==> src/rtl/ppa_digit_serial_sub.sv <==
// Digit-serial subtractor: diff = a - b - bin, computed DIGIT bits per cycle, LSB digit first.
// Each digit runs through a pre / black-cell prefix chain / post slice in carry form
// (a + ~b + ~bin). The carry between digits lives in a single flop.
module ppa_digit_serial_sub #(
  parameter int unsigned WIDTH = 16,
  parameter int unsigned DIGIT = 4
) (
  input  logic             clk,
  input  logic             rst_n,
  input  logic             in_valid,
  output logic             in_ready,
  input  logic [WIDTH-1:0] a,
  input  logic [WIDTH-1:0] b,
  input  logic             bin,
  output logic             out_valid,
  input  logic             out_ready,
  output logic [WIDTH-1:0] diff,
  output logic             bout,
  output logic             ovf
);

  localparam int unsigned NDIG  = (DIGIT == 0) ? 1 : WIDTH / DIGIT;
  localparam int unsigned CNT_W = (NDIG > 1) ? $clog2(NDIG) : 1;

  // Reject parameter sets that cannot be split into whole digits
  if ((DIGIT < 1) || ((WIDTH % ((DIGIT == 0) ? 1 : DIGIT)) != 0)) begin : g_param_check
    $error("ppa_digit_serial_sub: WIDTH (%0d) must be a nonzero multiple of DIGIT (%0d)",
           WIDTH, DIGIT);
  end

  typedef enum logic [1:0] {
    S_IDLE = 2'd0,
    S_RUN  = 2'd1,
    S_DONE = 2'd2
  } state_t;

  state_t state_q, state_d;

  logic [WIDTH-1:0] a_sh_q;
  logic [WIDTH-1:0] nb_sh_q;
  logic             carry_q;
  logic [CNT_W-1:0] dig_cnt_q;
  logic [WIDTH-1:0] diff_q;
  logic             bout_q;
  logic             ovf_q;
  logic             in_ready_q;
  logic             out_valid_q;

  logic             accept_c;
  logic             last_dig_c;

  logic [DIGIT-1:0] a_dig_c;
  logic [DIGIT-1:0] nb_dig_c;
  logic [DIGIT-1:0] p_dig_c;
  logic [DIGIT:0]   gg_c;
  logic [DIGIT:0]   pp_c;
  logic [DIGIT-1:0] sum_dig_c;
  logic             cout_c;
  logic             cmsb_c;
  logic [WIDTH-1:0] diff_shift_c;

  assign accept_c   = (state_q == S_IDLE) && in_valid;
  assign last_dig_c = (dig_cnt_q == CNT_W'(NDIG - 1));

  // State register plus registered handshake outputs derived from the next state
  always_ff @(posedge clk or negedge rst_n) begin
    if (!rst_n) begin
      state_q     <= S_IDLE;
      in_ready_q  <= 1'b1;
      out_valid_q <= 1'b0;
    end else begin
      state_q     <= state_d;
      in_ready_q  <= (state_d == S_IDLE);
      out_valid_q <= (state_d == S_DONE);
    end
  end

  // Next-state logic: IDLE -> RUN on accept, RUN -> DONE after last digit, DONE -> IDLE on handshake
  always_comb begin
    state_d = state_q;
    case (state_q)
      S_IDLE: if (in_valid)   state_d = S_RUN;
      S_RUN:  if (last_dig_c) state_d = S_DONE;
      S_DONE: if (out_ready)  state_d = S_IDLE;
      default:                state_d = S_IDLE;
    endcase
  end

  // One digit slice: pre-processing, Kogge-Stone black-cell chain seeded with carry-in, post xor
  always_comb begin
    a_dig_c  = a_sh_q[DIGIT-1:0];
    nb_dig_c = nb_sh_q[DIGIT-1:0];
    p_dig_c  = a_dig_c ^ nb_dig_c;
    gg_c     = {a_dig_c & nb_dig_c, carry_q};
    pp_c     = {p_dig_c, 1'b0};
    for (int d = 1; d <= int'(DIGIT); d = d * 2) begin
      for (int i = int'(DIGIT); i >= d; i--) begin
        gg_c[i] = gg_c[i] | (pp_c[i] & gg_c[i-d]);
        pp_c[i] = pp_c[i] & pp_c[i-d];
      end
    end
    sum_dig_c    = p_dig_c ^ gg_c[DIGIT-1:0];
    cout_c       = gg_c[DIGIT];
    cmsb_c       = gg_c[DIGIT-1];
    diff_shift_c = (diff_q >> DIGIT) | (WIDTH'(sum_dig_c) << (WIDTH - DIGIT));
  end

  // Operand shifters, carry flop, digit counter and result registers
  always_ff @(posedge clk or negedge rst_n) begin
    if (!rst_n) begin
      a_sh_q    <= '0;
      nb_sh_q   <= '0;
      carry_q   <= 1'b0;
      dig_cnt_q <= '0;
      diff_q    <= '0;
      bout_q    <= 1'b0;
      ovf_q     <= 1'b0;
    end else if (accept_c) begin
      a_sh_q    <= a;
      nb_sh_q   <= ~b;
      carry_q   <= ~bin;
      dig_cnt_q <= '0;
    end else if (state_q == S_RUN) begin
      a_sh_q    <= a_sh_q >> DIGIT;
      nb_sh_q   <= nb_sh_q >> DIGIT;
      carry_q   <= cout_c;
      diff_q    <= diff_shift_c;
      dig_cnt_q <= dig_cnt_q + CNT_W'(1);
      if (last_dig_c) begin
        bout_q <= ~cout_c;
        ovf_q  <= cmsb_c ^ cout_c;
      end
    end
  end

  assign in_ready  = in_ready_q;
  assign out_valid = out_valid_q;
  assign diff      = diff_q;
  assign bout      = bout_q;
  assign ovf       = ovf_q;

endmodule

==> config.mk <==
export PLATFORM = asap7
export DESIGN_NAME = ppa_digit_serial_sub
export DESIGN_NICKNAME = d
export VERILOG_FILES = /design/src/rtl/ppa_digit_serial_sub.sv
export SDC_FILE = /design/constraint.sdc
export NUM_CORES = 1
export LEC_CHECK = 0
export BUFFER_PORTS_ARGS = -buffer_cell BUFx4_ASAP7_75t_R
export CAP_MARGIN = 15
export CORE_MARGIN = 1.2
export CORE_UTILIZATION = 56
export CORNER = BC
export CTS_CLUSTER_SIZE = 8
export DETAILED_ROUTE_END_ITERATION = 7
export GPL_TIMING_DRIVEN = 0
export HOLD_SLACK_MARGIN = 5.0
export PLACE_DENSITY = 0.81
export SETUP_SLACK_MARGIN = 20.0
export SYNTH_ARGS = -nofsm -noshare
export SYNTH_HDL_FRONTEND = slang
export SYNTH_SLANG_ARGS = --single-unit
==> constraint.sdc <==
# times in ps, capacitances in fF
create_clock -name clk -period 210 [get_ports clk]
set_input_delay 21 -clock clk [delete_from_list [all_inputs] [get_ports clk]]
set_output_delay 21 -clock clk [all_outputs]
set_load 5 [all_outputs]
==> results of run 1 <==
## worst paths after layout
path                            startpoint           to  slack [ps]  cells after the start
worst min-delay path                 rst_n  nb_sh_q[14]           4                      3
max in group asynchronous            rst_n      diff[6]         156                      4
worst min register to register  nb_sh_q[5]   nb_sh_q[5]          39                      1
worst max register to register  nb_sh_q[0]     diff[13]          23                      7
min in group clk                     b[15]  nb_sh_q[15]           6                      4
worst max-delay path            nb_sh_q[0]     diff[13]          23                      7
## layout make-up
type                    instances  area share
flip-flops and latches         56       0.373
multi-input cells             142       0.277
repair buffers                121       0.189
plain buffers                  29      0.0438
tie cells                      56      0.0430
well taps                      62      0.0317
inverters                      36      0.0289
clock buffers                   7      0.0125
clock inverters                 1     0.00128
## power by group
group,switching [uW],total [uW],internal [uW]
registers,114,795,681
logic,787,1630,839
clock network,125,203,78.6
total,1030,2620,1600
## worst min-delay path, cell delays in order
cell   delay [ps]
BUFx2          10
BUFx2          11
BUFx4          32
## per-layer routing
metal  global-route usage  vias up  share of wire
M6                      0        0              0
M1                      -     1193              -
M5                 0.0312        0          0.037
M3                  0.193      215           0.53
M4                 0.0231       30          0.087
M7                      0        -              0
M2                  0.186     1707           0.34
## logic make-up after synthesis
| logic type | synth area share |
|---|---|
| and+or+nand+nor | 0.105 |
| DFF | 0.517 |
| AOI/OAI and AO/OA | 0.235 |
| other | 0.00107 |
| xor gates and xnor gates | 0.0235 |
| adders and majority gates | 0.0210 |
| buffers and inverters | 0.0970 |
## registers in the layout, indices dropped and copies added, names as in the netlist
register   count
carry_q        1
bout           1
ovf            1
a_sh_q        16
diff          16
dig_cnt_q      2
state_q        1
in_ready       1
out_valid      1
nb_sh_q       16
## cell usage in the layout, fill, tap and decap left out
master,netlist,final
AND2x2,3,3
AND2x4,1,1
AND3x1,7,7
AO21x1,19,19
AO221x1,4,4
AO31x2,1,1
AO32x1,9,9
AOI21x1,2,2
AOI22x1,1,1
BUFx2,21,76
BUFx3,5,17
BUFx4,0,56
BUFx6f,2,6
BUFx8,0,2
DFFASRHQNx1,56,56
FAx1,1,1
INVx1,34,31
INVx2,2,5
INVx3,0,1
MAJx2,5,5
NAND2x1,6,6
NAND3x1,1,1
NOR2x1,6,6
OA211x2,1,1
OA21x2,16,16
OA22x2,11,11
OA31x2,1,1
OAI21x1,16,16
OAI22x1,2,2
OR2x2,3,3
OR3x1,17,17
OR3x2,1,1
OR3x4,1,1
OR4x1,1,1
TIEHIx1,1,56
XNOR2x2,4,4
XOR2x2,2,2
## timing repair
action,in CTS,in global routing
endpoints found under the hold margin,88,8
setup endpoints to repair,3,25
gates resized for setup,3,8
setup buffers,8,4
gates cloned,0,1
pin swaps,4,2
hold buffers,44,8
## metrics by stage
stage          total power [uW]  instance area (um2)  std cells  hold WS, ps
2_1_floorplan              2040                 43.4        319        -4.79
3_3_place_gp               2290                 51.0        437         32.2
3_5_place_dp               2310                 51.0        437         32.6
4_1_cts                    2570                 55.8        497         5.43
5_1_grt                    2710                 56.9        510         4.99
6_report                   2620                 56.9        510         3.51
==> results.sh, run 1 <==
export IMPL_p_leak_uw=0.0288
export IMPL_cap_violations=0
export IMPL_diodes=0
export IMPL_critPathMaxFanout=2
export IMPL_ios=57
export IMPL_cp_num_buf_inv=2
export IMPL_cts_tree="done"
export IMPL_grt_start_max_net_pins=49
export IMPL_hp_class="primary input to asynchronous set/reset pin"
export IMPL_grt_first_pass_wirelength_um=1390
export IMPL_dieWidth_um=11.0
export IMPL_clk_pin_slew_ps=37
export IMPL_ys_ff_latch=56
export IMPL_worst_clock_skew_ps=5.71
export IMPL_fillCellCount=306
export IMPL_insertion_delay_ps=44
export IMPL_drt_pre_antenna_iters=4
export IMPL_syn_avg_cell_area_um2=0.155
export IMPL_ys_flop_type="DFFASRHQNx1"
export IMPL_period_minus_slack_ps=187
export IMPL_syn_inst=264
export IMPL_worstPathArrival_ps=219
export IMPL_drc=0
export IMPL_start_util=0.578
export IMPL_clkSinkCount=56
export IMPL_clockBufferDepth=2
export IMPL_slew_headroom=0.628
export IMPL_num_vias=3145
export IMPL_setup_viol=0
export IMPL_routed_wl_um=889
export IMPL_dpl_worst_slack_ps=16.8
export IMPL_ys_warn_count=1
export IMPL_fmax_ghz=5.36
export IMPL_ir_drop_mv=12.5
export IMPL_synth_common_cells="56 x DFFASRHQNx1, 34 x INVx1, 21 x BUFx2"
export IMPL_finalCritPeriodShare=0.889
export IMPL_core_area_um2=71.0
export IMPL_syn2layout_area_growth_pct=38.8
export IMPL_cpPeakStageDelay_ps=51
export IMPL_seqCellArea_um2=21.2
export IMPL_cp_cell_sequence="INVx2 > FAx1 > BUFx3 > XNOR2x2 > XNOR2x2 > NAND2x1 > OA21x2"
export IMPL_drt_iter0_drc=102
export IMPL_cts_max_level=2
export IMPL_gp_congestion=0.528
export IMPL_dr_wl_m3_um=475
export IMPL_nets=485
export IMPL_async_flop_share=1.00
export IMPL_seq_area_frac_synth=0.517
export IMPL_fp_row_count=31
export IMPL_wl_per_cell_um=1.74
export IMPL_first_global_vias=2950
export IMPL_ant_nets=0
export IMPL_worst_path_most_repeated_cell="XNOR2x2"
export IMPL_track_usage=0.0892
export IMPL_dpl_hpwl_um=596
export IMPL_synth_area_leader_cell="DFFASRHQNx1"
export IMPL_worst_slew_pin_slew_ps=119
export IMPL_slowest_stage="DFFASRHQNx1"
export IMPL_via_per_inst=6.17
export IMPL_die_h_um=11.0
export IMPL_outcome="completed"
export IMPL_synthDistinctLibCells=35
export IMPL_start_kind="flop"
export IMPL_final_core_util=0.803
export IMPL_yosys_area_top_type_share=0.517
export IMPL_crit_required_ps=242
export IMPL_yosysMostFrequentCell="DFFASRHQNx1"
export IMPL_multi_input_area_um2=15.8
export IMPL_grt_overflow=0
export IMPL_setup_tns_ps=0
export IMPL_cts_made_buffers=5
export IMPL_cp_top_family="flip-flops"
export IMPL_cts_root_buf="BUFx2"
export IMPL_die_area_um2=120
export IMPL_m2_length_um=303
export IMPL_hold_violations=0
export IMPL_port_buffers=56
export IMPL_drv_slew=0
export IMPL_m4WireLength_um=77
export IMPL_rsz0062_at_grt="true"
export IMPL_syn_area_um2=41.0
export IMPL_path_class="flop to flop"
export IMPL_powerDensity_mw_per_mm2=46100
export IMPL_fin_ws_ps=23.4
export IMPL_drive_gt1_frac=0.475
export IMPL_endpoint_kind="flop"
export IMPL_synth_area_leaders="DFFASRHQNx1 52%, OAI21x1 4.5%, AO21x1 4.1%, OA21x2 4.0%, OA22x2 3.9%"
No activity file was read; power rests on OpenSTA's default activity.
==> run 2, diff against run 1 <==
Settings changed: CORE_UTILIZATION 56 to 55, PLACE_DENSITY 0.81 to 0.8.
==> run 2 against run 1 <==
Routed wire length down 7.4%. Clock-buffer cell count unchanged. Highest routed layer unchanged. Critical endpoint is now ovf. Clock power down 2%. Final cell count down 1.8%. Flip-flop and latch count unchanged.
==> results.sh, run 2 (same netlist as run 1, synthesis figures left out) <==
export IMPL_die_h_um=11.0
export IMPL_cts_tree="done"
export IMPL_outcome="completed"
export IMPL_worst_slew_pin_slew_ps=111
export IMPL_cap_violations=0
export IMPL_powerDensity_mw_per_mm2=46000
export IMPL_switchingPower_uw=1010
export IMPL_period_minus_slack_ps=191
export IMPL_port_buffers=56
export IMPL_syn2layout_area_growth_pct=36.7
export IMPL_final_common_cell="BUFx2"
export IMPL_insertion_delay_ps=43
export IMPL_path_class="flop to flop"
export IMPL_die_area_um2=122
export IMPL_dpl_cell_area_um2=51.0
export IMPL_core_area_um2=71.9
export IMPL_endpoint_kind="flop"
export IMPL_num_vias=3159
export IMPL_busiest_layer="M2"
export IMPL_wl_per_cell_um=1.64
export IMPL_drt_pre_antenna_iters=3
export IMPL_critPathMaxFanout=4
export IMPL_gp_congestion=0.559
export IMPL_drv_slew=0
export IMPL_setup_viol=0
export IMPL_internal_power_uw=1560
export IMPL_p_leak_uw=0.0280
export IMPL_drt_iter0_drc=62
export IMPL_cts_max_level=2
export IMPL_fin_ws_ps=19.0
export IMPL_grt_first_pass_wirelength_um=1370
export IMPL_hold_violations=0
export IMPL_slowest_stage="DFFASRHQNx1"
export IMPL_worst_hold_slack_ps=6.86
export IMPL_hp_class="primary input to flop"
export IMPL_ios=57
export IMPL_start_kind="flop"
export IMPL_worstPathArrival_ps=231
export IMPL_p_clk_frac=0.077
export IMPL_dpl_worst_slack_ps=13.7
export IMPL_grt_overflow=0
export IMPL_p_seq_frac=0.308
export IMPL_cts_root_buf="BUFx2"
export IMPL_cpPeakStageDelay_ps=52
export IMPL_cts_made_buffers=5
export IMPL_slew_headroom=0.653
export IMPL_switching_share=0.393
export IMPL_fin_area_um2=56.1
export IMPL_finalCritPeriodShare=0.910
export IMPL_use_m2=0.193
export IMPL_dieWidth_um=11.0
export IMPL_diodes=0
export IMPL_p_comb_frac=0.614
export IMPL_layout_common_cells="72 x BUFx2, 56 x DFFASRHQNx1, 56 x TIEHIx1, 56 x BUFx4, 31 x INVx1"
export IMPL_drc=0
export IMPL_cp_num_buf_inv=1
export IMPL_setup_tns_ps=0
export IMPL_rsz0062_at_grt="true"
export IMPL_dpl_hpwl_um=595
export IMPL_crit_required_ps=250
export IMPL_fmax_ghz=5.24
export IMPL_clockBufferDepth=2
export IMPL_grtUsagem4=0.0222
export IMPL_ant_nets=0
export IMPL_worst_path_most_repeated_cell="MAJx2"
export IMPL_nets=476
export IMPL_start_util=0.571
export IMPL_first_global_vias=2911
export IMPL_grt_use_m3=0.173
export IMPL_cp_cell_sequence="INVx2 > FAx1 > MAJx2 > MAJx2 > OR4x1 > OA211x2"
export IMPL_clk_pin_slew_ps=36
export IMPL_worst_clock_skew_ps=4.99
export IMPL_fp_row_count=31
export IMPL_drive_gt1_frac=0.465
export IMPL_clkSinkCount=56
export IMPL_ir_drop_mv=10.4
export IMPL_cp_top_family="adder cells"
export IMPL_grt_start_max_net_pins=55
export IMPL_routed_wl_um=823
export IMPL_fillCellCount=359
export IMPL_track_usage=0.0853
export IMPL_via_per_inst=6.31
run 2: cell count changes in the layout (fill, tap and decap cells not counted):
| cell | delta |
|---|---|
| BUFx6f | -3 |
| BUFx4f | +1 |
| BUFx2 | -4 |
| BUFx3 | -3 |
run 2: final timing paths:
path | startpoint | to | slack [ps] | cells after the start
setup / recovery | carry_q | ovf | 19 | 6
hold / removal | b[4] | nb_sh_q[4] | 7 | 4
setup reg to reg | carry_q | ovf | 19 | 6
hold reg to reg | nb_sh_q[10] | nb_sh_q[10] | 39 | 1
max in group asynchronous | rst_n | in_ready | 149 | 3
min in group asynchronous | rst_n | nb_sh_q[10] | 12 | 3
run 2: area by class of cell:
| cell class | instances | area [um2] | share of cell area |
|---|---|---|---|
| sequential | 56 | 21.2 | 0.379 |
| multi-input combinational | 142 | 15.8 | 0.281 |
| buffer | 29 | 2.45 | 0.0437 |
| clock inverter | 1 | 0.0729 | 0.00130 |
| tie | 56 | 2.45 | 0.0437 |
| clock buffer | 7 | 0.714 | 0.0127 |
| timing repair buffer | 112 | 9.93 | 0.177 |
| tap | 62 | 1.81 | 0.0322 |
| inverter | 36 | 1.65 | 0.0294 |
run 2: worst min-delay path: cells and delay by family:
kind / cells / cell delay, ps
buf+inv: 2 / 26
compound gates: 2 / 18
run 2: timing repair:
action	CTS	global route
gates resized for setup	5	1
setup endpoints to repair	3	4
hold endpoints to repair	88	3
pin swaps	4	3
setup buffers	8	1
hold buffers	44	3
run 2: power groups by stage:
stage	Combinational, uW	Sequential [uW]	Clock [uW]
final	1580	795	199
after global routing	1640	805	211
after CTS	1570	794	202
after detailed placement	1500	809	0
after global placement	1490	806	0
after floorplan	1250	795	0
run 2: routing by layer:
metal	vias up	routed length, um
M3	230	415
M2	1721	283
M1	1175	-
M7	-	0
M5	0	33
M6	0	0
M4	33	91
run 2: stage by stage:
step	total power, uW	utilization	cells
6_report	2580	0.780	501
2_1_floorplan	2040	-	319
3_5_place_dp	2310	0.709	437
4_1_cts	2570	0.776	497
5_1_grt	2660	0.780	501
3_3_place_gp	2290	0.709	437
==> run 3, diff against run 2 <==
Settings changed: PLACE_DENSITY 0.8 to not set, PLACE_DENSITY_LB_ADDON set to 0.1.
==> run 3 against run 2 <==
Via count shrank 2.3%. Hold slack lost 0.86 ps. Critical path depth is the same. Sequential share of layout area grew 0.50 points. Combinational power is essentially flat. Cell area shrank 1.3%. Power shrank 2.5%. Register-to-register slack gained 2 ps. Clock skew shrank 0.081 ps. Clock power shrank 26%. Critical path type unchanged. Critical endpoint unchanged.
==> results.sh, run 3 (same netlist as run 1, synthesis figures left out) <==
export IMPL_clockBufferDepth=2
export IMPL_insertion_delay_ps=43
export IMPL_core_area_um2=71.9
export IMPL_die_area_um2=122
export IMPL_grt_overflow=0
export IMPL_diodes=0
export IMPL_period_minus_slack_ps=189
export IMPL_ant_nets=0
export IMPL_multi_input_area_um2=15.8
export IMPL_path_class="flop to flop"
export IMPL_hp_class="primary input to flop"
export IMPL_gp_congestion=0.572
export IMPL_crit_required_ps=250
export IMPL_seqCellArea_um2=21.2
export IMPL_dieWidth_um=11.0
export IMPL_first_global_vias=2786
export IMPL_cp_num_buf_inv=1
export IMPL_drc=0
export IMPL_track_usage=0.0829
export IMPL_start_kind="flop"
export IMPL_cp_top_family="adder cells"
export IMPL_grt_first_pass_wirelength_um=1310
export IMPL_p_leak_uw=0.0274
export IMPL_routed_wl_um=834
export IMPL_setup_tns_ps=0
export IMPL_grt_start_max_net_pins=57
export IMPL_worst_hold_slack_ps=6.00
export IMPL_reg2reg_from="a_sh_q[0]"
export IMPL_worst_clock_skew_ps=4.91
export IMPL_drv_slew=0
export IMPL_via_per_inst=6.24
export IMPL_nets=472
export IMPL_worstPathArrival_ps=229
export IMPL_critPathMaxFanout=4
export IMPL_clkSinkCount=56
export IMPL_r2r_cells=6
export IMPL_cp_cell_sequence="INVx2 > FAx1 > MAJx2 > MAJx2 > OR4x1 > OA211x2"
export IMPL_hold_violations=0
export IMPL_min_from="b[13]"
export IMPL_final_common_cell="BUFx2"
export IMPL_reg2reg_slack_ps=21
export IMPL_slew_headroom=0.610
export IMPL_ir_drop_mv=13.1
export IMPL_cts_made_buffers=5
export IMPL_clk_pin_slew_ps=35
export IMPL_layout_common_cells="69 x BUFx2, 56 x DFFASRHQNx1, 56 x TIEHIx1, 56 x BUFx4, 31 x INVx1"
export IMPL_cpPeakStageDelay_ps=51
export IMPL_endpoint_kind="flop"
export IMPL_fmax_ghz=5.29
export IMPL_powerDensity_mw_per_mm2=45400
export IMPL_slowest_stage="DFFASRHQNx1"
export IMPL_dr_wl_m3_um=434
export IMPL_drt_pre_antenna_iters=4
export IMPL_cp_startpoint="a_sh_q[0]"
export IMPL_dpl_hpwl_um=601
export IMPL_cts_max_level=2
export IMPL_fillCellCount=352
export IMPL_finalCritPeriodShare=0.901
export IMPL_drt_iter0_drc=132
export IMPL_drive_gt1_frac=0.456
export IMPL_whs_path_depth=4
export IMPL_m4WireLength_um=81
export IMPL_cts_root_buf="BUFx2"
export IMPL_worst_path_most_repeated_cell="MAJx2"
export IMPL_m2_length_um=289
export IMPL_syn2layout_area_growth_pct=34.9
export IMPL_ios=57
export IMPL_port_buffers=56
export IMPL_start_util=0.571
export IMPL_outcome="completed"
export IMPL_fp_row_count=31
export IMPL_wl_per_cell_um=1.69
export IMPL_setup_viol=0
export IMPL_worst_slew_pin_slew_ps=125
export IMPL_worst_path_stages=6
export IMPL_die_h_um=11.0
export IMPL_rsz0062_at_grt="true"
export IMPL_num_vias=3085
export IMPL_cts_tree="done"
export IMPL_cap_violations=0
==> run 3: cell count changes in the layout (fill, tap and decap cells not counted), sizes merged <==
cell | previous run | this run
INV | 37 | 36
BUF | 148 | 142
==> run 3: final cells by class <==
class,count,area share
flip-flops and latches,56,0.384
multi-input cells,142,0.285
repair buffers,108,0.174
plain buffers,29,0.0443
tie cells,56,0.0443
well taps,62,0.0327
inverters,36,0.0298
clock buffers,5,0.00659
==> run 3: per-stage QoR <==
step / worst slack, ps / total power [uW] / std cells / util / instance area [um2]
after floorplan: 22.5 / 2040 / 319 / - / 43.4
after global placement: 16.6 / 2290 / 437 / 0.709 / 51.0
after detailed placement: 15.4 / 2310 / 437 / 0.709 / 51.0
after CTS: 18.3 / 2490 / 476 / 0.750 / 53.9
after global routing: 17.9 / 2600 / 494 / 0.770 / 55.3
final: 20.9 / 2510 / 494 / 0.770 / 55.3
==> run 3: what timing repair did <==
action                     CTS  global route
setup buffers                5             3
hold buffers                29            15
pin swaps                    1             4
resized for setup            2             4
setup endpoints to repair    3             2
hold endpoints to repair    79            18
==> run 3: tightest hold or removal path: stages <==
cell and delay [ps]:
BUFx2 10, BUFx4 16, BUFx2 13, OAI21x1 6
==> run 3: worst paths after layout <==
kind / endpoint
min in group asynchronous: diff[3]
worst min-delay path: nb_sh_q[13]
max in group asynchronous: in_ready
worst max register to register: ovf
worst max-delay path: ovf
worst min register to register: nb_sh_q[6]
==> run 3: per-layer routing <==
metal	part of all wire	vias up	GRT usage
M7	0	-	0
M6	0	0	0
M5	0.034	0	0.0234
M4	0.097	34	0.0242
M3	0.52	210	0.174
M2	0.35	1677	0.182
M1	-	1164	-
==> run 3: power by group <==
part	switching (uW)	total, uW	internal [uW]
Combinational	770	1570	801
Clock	116	148	32.8
Sequential	114	795	681
